## src/rtl/mul_step_sequencer_if.sv

```systemverilog
// rtl/mul_step_sequencer_if.sv - request/step handshake bundle between the multiplier front end and the step sequencer
interface mul_step_sequencer_if #(
  parameter int CNT_W = 4
);
  logic             start;
  logic             stall;
  logic             abort;
  logic             done_ack;
  logic             busy;
  logic             step_en;
  logic [CNT_W-1:0] step_idx;
  logic             first_step;
  logic             last_step;
  logic             done;

  modport master (
    output start, stall, abort, done_ack,
    input  busy, step_en, step_idx, first_step, last_step, done
  );

  modport slave (
    input  start, stall, abort, done_ack,
    output busy, step_en, step_idx, first_step, last_step, done
  );
endinterface

```

## src/rtl/mul_step_sequencer.sv

```systemverilog
// rtl/mul_step_sequencer.sv - step-enable sequencer for the iterative radix-16 Booth multiplier
module mul_step_sequencer #(
  parameter int NUM_STEPS = 9,
  parameter bit HOLD_DONE = 1'b1
) (
  input  logic                  clk_i,
  input  logic                  rst_i,
  mul_step_sequencer_if.slave   bus
);

  localparam int CNT_W = $clog2(NUM_STEPS);
  localparam logic [CNT_W-1:0] LAST_IDX = CNT_W'(NUM_STEPS - 1);

  typedef enum logic [1:0] {
    ST_IDLE = 2'd0,
    ST_RUN  = 2'd1,
    ST_DONE = 2'd2
  } state_t;

  state_t           state_q;
  logic [CNT_W-1:0] idx_q;
  logic             busy_q;
  logic             done_q;

  // Iteration advances only when the datapath is not back-pressuring.
  logic step_fire;
  assign step_fire = busy_q && !bus.stall;

  // Next index while stepping; only used below LAST_IDX so it never wraps.
  logic [CNT_W-1:0] idx_d;
  assign idx_d = idx_q + CNT_W'(1);

  // Control FSM: state, step index and the registered busy/done flags move together.
  always_ff @(posedge clk_i) begin
    if (rst_i) begin
      state_q <= ST_IDLE;
      idx_q   <= '0;
      busy_q  <= 1'b0;
      done_q  <= 1'b0;
    end else begin
      case (state_q)
        ST_IDLE: begin
          // abort in IDLE suppresses a coincident start.
          if (bus.start && !bus.abort) begin
            state_q <= ST_RUN;
            idx_q   <= '0;
            busy_q  <= 1'b1;
          end
        end

        ST_RUN: begin
          if (bus.abort) begin
            state_q <= ST_IDLE;
            idx_q   <= '0;
            busy_q  <= 1'b0;
          end else if (step_fire) begin
            if (idx_q == LAST_IDX) begin
              state_q <= ST_DONE;
              idx_q   <= '0;
              busy_q  <= 1'b0;
              done_q  <= 1'b1;
            end else begin
              idx_q <= idx_d;
            end
          end
        end

        ST_DONE: begin
          if (bus.abort) begin
            state_q <= ST_IDLE;
            done_q  <= 1'b0;
          end else if (!HOLD_DONE || bus.done_ack) begin
            // Leaving DONE: a coincident start chains straight into the next operation.
            done_q <= 1'b0;
            if (bus.start) begin
              state_q <= ST_RUN;
              idx_q   <= '0;
              busy_q  <= 1'b1;
            end else begin
              state_q <= ST_IDLE;
            end
          end
        end

        default: begin
          state_q <= ST_IDLE;
          idx_q   <= '0;
          busy_q  <= 1'b0;
          done_q  <= 1'b0;
        end
      endcase
    end
  end

  assign bus.busy       = busy_q;
  assign bus.done       = done_q;
  assign bus.step_idx   = idx_q;
  assign bus.step_en    = step_fire;
  assign bus.first_step = step_fire && (idx_q == '0);
  assign bus.last_step  = step_fire && (idx_q == LAST_IDX);

endmodule

```

## src/flat_wrapper.sv

```systemverilog
// flat-port wrapper written by rule: the top's interface ports become plain ports
module mul_step_sequencer_flat 
#(
  parameter int NUM_STEPS = 9,
  parameter bit HOLD_DONE = 1'b1
)
  (clk_i, rst_i, bus_start, bus_stall, bus_abort, bus_done_ack, bus_busy, bus_step_en, bus_step_idx, bus_first_step, bus_last_step, bus_done);
  mul_step_sequencer_if #(.CNT_W($clog2((9)))) bus_i ();
  input  logic clk_i;
  input  logic rst_i;
  input wire logic [$bits(bus_i.start)-1:0] bus_start;
  input wire logic [$bits(bus_i.stall)-1:0] bus_stall;
  input wire logic [$bits(bus_i.abort)-1:0] bus_abort;
  input wire logic [$bits(bus_i.done_ack)-1:0] bus_done_ack;
  output wire logic [$bits(bus_i.busy)-1:0] bus_busy;
  output wire logic [$bits(bus_i.step_en)-1:0] bus_step_en;
  output wire logic [$bits(bus_i.step_idx)-1:0] bus_step_idx;
  output wire logic [$bits(bus_i.first_step)-1:0] bus_first_step;
  output wire logic [$bits(bus_i.last_step)-1:0] bus_last_step;
  output wire logic [$bits(bus_i.done)-1:0] bus_done;
  assign bus_i.start = bus_start;
  assign bus_i.stall = bus_stall;
  assign bus_i.abort = bus_abort;
  assign bus_i.done_ack = bus_done_ack;
  assign bus_busy = bus_i.busy;
  assign bus_step_en = bus_i.step_en;
  assign bus_step_idx = bus_i.step_idx;
  assign bus_first_step = bus_i.first_step;
  assign bus_last_step = bus_i.last_step;
  assign bus_done = bus_i.done;
  mul_step_sequencer #(.NUM_STEPS(NUM_STEPS), .HOLD_DONE(HOLD_DONE)) u_core (.clk_i(clk_i), .rst_i(rst_i), .bus(bus_i));
endmodule
```

## config.mk

```make
export PLATFORM = ihp-sg13g2
export DESIGN_NAME = mul_step_sequencer_flat
export DESIGN_NICKNAME = d
export VERILOG_FILES = /design/src/rtl/mul_step_sequencer_if.sv /design/src/rtl/mul_step_sequencer.sv /design/src/flat_wrapper.sv
export SDC_FILE = /design/constraint.sdc
export NUM_CORES = 1
export LEC_CHECK = 0
export BUFFER_PORTS_ARGS = -buffer_cell sg13g2_buf_2
export CORE_AREA = 18 18 81 84
export CTS_CLUSTER_DIAMETER = 200
export DETAILED_ROUTE_END_ITERATION = 10
export DIE_AREA = 0 0 99 102
export PLACE_DENSITY = 0.47
export SKIP_LAST_GASP = 1
export SYNTH_ARGS = -nofsm -noshare
export SYNTH_HDL_FRONTEND = slang
export SYNTH_SLANG_ARGS = --single-unit
```

## constraint.sdc

```tcl
create_clock -name clk_i -period 2.3 [get_ports clk_i]
set_input_delay 0.46 -clock clk_i [delete_from_list [all_inputs] [get_ports clk_i]]
set_output_delay 0.46 -clock clk_i [all_outputs]
set_load 0.1 [all_outputs]
```

# Word-level counts from Yosys, hierarchy flattened
# Cells that the tools add are included.
op_classes:
  addsub: 1
  n_eq_ne: 13
  muxes: 30
  n_bitwise: 1
  n_reduce_logical: 12
ops:
  columns: ["operator", "count"]
  rows:
  - ["4-bit 2-to-1 mux", 7]
  - ["1-bit 2-to-1 mux", 13]
  - ["2-bit 2-to-1 mux", 6]
  - ["4-bit one-hot mux with 3 select lines", 1]
  - ["5-bit AND reduction", 2]
  - ["2-bit != test (second input constant)", 4]
  - ["2-bit by 1-bit != test with 1-bit output (second input constant)", 3]
  - ["3-bit by 2-bit != test with 1-bit output (second input constant)", 2]
  - ["1-bit one-hot mux with 3 select lines", 2]
  - ["2-bit one-hot mux with 3 select lines", 1]
  - ["6-bit AND reduction", 1]
  - ["4-bit by 1-bit adder with 4-bit output (second input constant)", 1]
  - ["4-bit == test (second input constant)", 1]
  - ["1-bit logical AND", 4]
  - ["4-bit zero test", 1]
  - ["4-bit AND reduction", 1]
  - ["3-bit != test (second input constant)", 1]
  - ["2-bit by 1-bit == test with 1-bit output (second input constant)", 1]
  - ["2-bit == test (second input constant)", 1]
  - ["1-bit zero test", 2]
  - ["2-bit zero test", 1]
  - ["1-bit inverter", 1]
word_totals:
  reg_bits: 8
  in_bits: 6
  out_inout_bits: 9
  wordCells: 61

# Longest topological paths before layout
depth:
  word_depth: 5
  depth_mapped: 5

# Worst setup path after synthesis
# Ideal clock, no wire load.
synth_path:
  path_type: "register to output"
  start: "reg u_core.idx_q[0], in the netlist u_core.bus.step_idx[0]"
  end: "out bus_first_step"
  arrival_ps: 1642
  required_ps: 1840
  slack_ps: 198
  stages_incl_launch_ff: 3
  path_buffers: 0
  cell_sequence: "dfrbpq_1 or3_2 nor3_1"
synth_between:
  elab_chain_cells: 2
synth_rtl:
  columns: ["item", "line", "text"]
  rows:
  - ["from (decl)", "mul_step_sequencer.sv:21", "logic [CNT_W-1:0] idx_q;"]
  - ["from (signal assigned)", "mul_step_sequencer.sv:63", "idx_q <= idx_d;"]
  - ["4-bit zero test", "mul_step_sequencer.sv:99", "assign bus.first_step = step_fire && (idx_q == '0);"]
  - ["1-bit logical AND", "mul_step_sequencer.sv:99", null]
  - ["to (decl)", "flat_wrapper.sv:18", "output wire logic [$bits(bus_i.first_step)-1:0] bus_first_step;"]
# No other way between the ends.

# Worst setup path after layout
layout_path:
  start: "in bus_stall"
  end: "out bus_last_step"
layout_between:
  elab_chain_cells: 3
layout_rtl:
  columns: ["item", "line", "text"]
  rows:
  - ["from (decl)", "flat_wrapper.sv:12", "input wire logic [$bits(bus_i.stall)-1:0] bus_stall;"]
  - ["1-bit zero test", "mul_step_sequencer.sv:27", "assign step_fire = busy_q && !bus.stall;"]
  - ["1-bit logical AND", "mul_step_sequencer.sv:27", null]
  - ["1-bit logical AND", "mul_step_sequencer.sv:100", "assign bus.last_step = step_fire && (idx_q == LAST_IDX);"]
  - ["to (decl)", "flat_wrapper.sv:19", "output wire logic [$bits(bus_i.last_step)-1:0] bus_last_step;"]
# No other way between the ends.

==> results.md <==
* Result of the run: completed
* Standard-cell rows at 17
* Headroom to the max-slew limit at 91.3%
* Worst slack on hold paths at 315 ps
* Total number of yosys warnings at 1
* Largest net degree at the start of global routing at 9
* Cell taking the most area after synthesis: sg13g2_dfrbpq_1
* Buffers from clock root to sink, at most at 2
* Detailed-routing wirelength on Metal2 at 892 um
* Gate count after technology mapping at 60
* Vias in the first global route at 494
* I/O pin cnt at 15
* Vias per cell at 5.56
* Post-CTS Setup Bufs at 0
* Least setup slack across all paths after layout at 733 ps
* Violation count after the first detailed-routing iteration at 42
* Cell count along the critical path at 5
* Cell chain of the critical path: buf_2, nand2b_2, or3_1, inv_2, buf_2
* Die area at 10100 um^2
* Number of DRC violations after detailed routing at 0
* Endpoints failing hold at 0
* Overall die height at 102 um
* Final period util at 68.1%
* TAP cells at 0
* H-tree depth at 1
* Post-synth design cell area at 894 um^2
* CTS tree: done
* Ratio of total power to cell area at 264 nW/um^2
* Port buffer count at 14
* Cell type of the slowest stage on the worst timing path: sg13g2_buf_2
* Top FF cell, synth: sg13g2_dfrbpq_1
* F_max at 638 MHz
* Antenna cells at 0
* Critical Path End Type: output port
* Number of resized instances in the post-cts repair step at 0
* Flop and latch count out of synthesis at 8
* Routed vias at 467
* Crit Path Max Fanout at 5
* Number of antenna violations at the first check in global routing at 0
* Total track usage at 2.59%
* Crit path largest cell delay at 210 ps
* Logic gate share of total power at 13.5%
* Accumulated negative setup slack at 0 ps
* Remaining antenna violation count after routing at 0
* Estimated wirelength of the detail-placed design at 1420 um
* CP dominant cell by count: sg13g2_buf_2
* Number of clock sinks seen by CTS at 8
* Sequential-to-total area share from yosys stat at 43.8%
* Worst EP required at 1840 ps
* Cells after DPL at 81
* Measured slew at the worst slew-check pin at 218 ps
* Root Driver: sg13g2_buf_2
* RSZ-0062 raised after global routing: no
* Avg Synthesized Cell Area at 14.9 um^2
* Kind of start point of the critical path: input port
* Effective utilization at floorplan at 22.3%
* Path category of the worst min-delay check: reg2reg
* Distinct cell type count of the synthesized netlist at 25
* Worst slack, placed at 734 ps
* Layout overhead on the synthesized area at 22.9%
* Final setup skew at 3.45 ps
* Worst reg-to-reg path cell count at 5
* Fillers at 296
* VDD IR max at 1340 uV
* Routed wire length at 1790 um
* Count of buffer and inverter cells on the critical path at 3
* First-pass detailed-route iteration total at 4
* Final Util at 27.4%
* Total of endpoints with negative setup slack in the final report at 0
* Top post-synthesis cells by area: sg13g2_dfrbpq_1 44%, sg13g2_a21oi_1 8.1%, sg13g2_nor3_1 6.1%
* Switching power at 0.0625 mW
* Length of routed Metal4 wiring at 28 um
* Max-fanout violation count at 0
* Number of pins exceeding their max-slew limit in the final report at 0
* Wire length of the first global-routing pass at 2760 um
* Clock slew seen by the registers of the worst setup and hold paths at 50 ps
* Core ar. at 4010 um^2
* Max-cap viol count at 0
* Proportion of layout cells with a drive suffix above 1 at 28.6%
* Post-layout power at 0.291 mW
* Proportion of power drawn by flip-flops and latches at 66.7%
* Cell family with the largest share of critical-path delay: simple AND/OR/NAND/NOR gates
* Worst hold path stage count at 2
* Internal power component at 0.228 mW
* GRT overflow at 0
* Number of nets in the finished design at 92
* P_leak at 182 nW
* Total of hold buffers inserted after clock tree synthesis at 0
* Later-pin clock latency in the skew report at 150 ps
* Switching share of total power at 21.5%
* Part of the total power dissipated in the clock network at 19.7%
* Fin area at 1100 um^2
* Top-area cell type share of the netlist area at 43.8%
* GPL Wtd Cong at 0.502
* Die Wd at 99 um
* Cell Count, Final, Fillers Out at 84
* Shortest period the worst path allows at 1570 ps
* Mean routed wirelength per cell at 21.3 um
* Total cell area at the placement stage at 1070 um^2
* Arr. time, crit path at 1110 ps
* Wire length on Metal3 at 872 um
* Number of buffers created by CTS at 3
* Class of the most critical setup path: in2out
tightest hold or removal path: stages, from the launching register on:
cell	delay, ps
sg13g2_dfrbpq_1	190
sg13g2_a22oi_1	60
sg13g2_nor2_1	40
final timing paths:
kind	startpoint	endpoint	slack, ps
worst max-delay path	bus_stall	bus_last_step	730
worst min-delay path	u_core.bus.done$_SDFFE_PP0P_	u_core.bus.done$_SDFFE_PP0P_	310
worst max register to register	u_core.bus.step_idx[1]$_SDFFE_PP0P_	u_core.bus.done$_SDFFE_PP0P_	1380
worst min register to register	u_core.bus.done$_SDFFE_PP0P_	u_core.bus.done$_SDFFE_PP0P_	310
power groups by stage:
stage               registers, mW  logic (mW)  clock network [mW]
global placement            0.197      0.0397                   0
global route                0.194      0.0423              0.0654
CTS                         0.194      0.0396              0.0598
finish                      0.194      0.0393              0.0574
detailed placement          0.197      0.0394                   0
floorplan                   0.203      0.0222                   0
layer usage:
metal	up-vias	track usage, %	part of all wire (%)
Metal3	7	4.65	49
Metal1	262	-	-
Metal5	-	0	0
Metal2	198	5.78	50
Metal4	0	0	1.6
flip-flops by register name (all words and copies together) (netlist names):
signal and flops:
u_core.bus.busy 1, u_core.bus.done 1, u_core.bus.step_idx 4, u_core.state_q 2
logic make-up (layout without fill, tap and decap cells):
logic type | count (synthesis) | after routing | share of synthesized area [%]
AND/OR/NAND/NOR | 28 | 28 | 31.8
AO/OA/AOI/OAI | 16 | 16 | 17.4
flip-flops | 8 | 8 | 43.8
buffers and inverters | 6 | 23 | 4.06
other | 1 | 8 | 0.811
multiplexers | 1 | 1 | 2.03
cell usage in the layout (no fill, tap or decap):
| cell | n |
|---|---|
| sg13g2_nor2b_1 | 2 |
| sg13g2_dfrbpq_1 | 8 |
| sg13g2_o21ai_1 | 5 |
| sg13g2_nor3_1 | 6 |
| sg13g2_or2_1 | 1 |
| sg13g2_tiehi | 8 |
| sg13g2_nor2_2 | 1 |
| sg13g2_a21o_1 | 1 |
| sg13g2_nand2b_2 | 2 |
| sg13g2_nor4_1 | 2 |
| sg13g2_a21oi_1 | 8 |
| sg13g2_nor2_1 | 2 |
| sg13g2_inv_1 | 4 |
| sg13g2_nand4_1 | 1 |
| sg13g2_nand3b_1 | 1 |
| sg13g2_or3_2 | 1 |
| sg13g2_a21oi_2 | 1 |
| sg13g2_nand2_1 | 1 |
| sg13g2_nand3_1 | 4 |
| sg13g2_nand2b_1 | 2 |
| sg13g2_or3_1 | 1 |
| sg13g2_or4_1 | 1 |
| sg13g2_inv_2 | 2 |
| sg13g2_a22oi_1 | 1 |
| sg13g2_buf_2 | 17 |
| sg13g2_mux2_1 | 1 |
cell usage after synthesis, types with 2 or more instances:
cell / instances
sg13g2_nor3_1: 6
sg13g2_nor2b_1: 2
sg13g2_nand3_1: 4
sg13g2_a21oi_1: 8
sg13g2_nand2b_1: 2
sg13g2_nand2b_2: 2
sg13g2_dfrbpq_1: 8
sg13g2_o21ai_1: 5
sg13g2_inv_2: 2
sg13g2_inv_1: 4
sg13g2_nor4_1: 2
sg13g2_nor2_1: 2
cell type report:
| type | count | area, um^2 | area share, % |
|---|---|---|---|
| Inverter | 6 | 36.3 | 3.30 |
| Timing Repair Buffer | 14 | 127 | 11.6 |
| Clock buffer | 3 | 27.2 | 2.48 |
| Sequential cell | 8 | 392 | 35.6 |
| Multi-Input combinational cell | 45 | 459 | 41.7 |
| Tie cell | 8 | 58.1 | 5.28 |
Note: power is estimated with default switching activity, not from simulation.
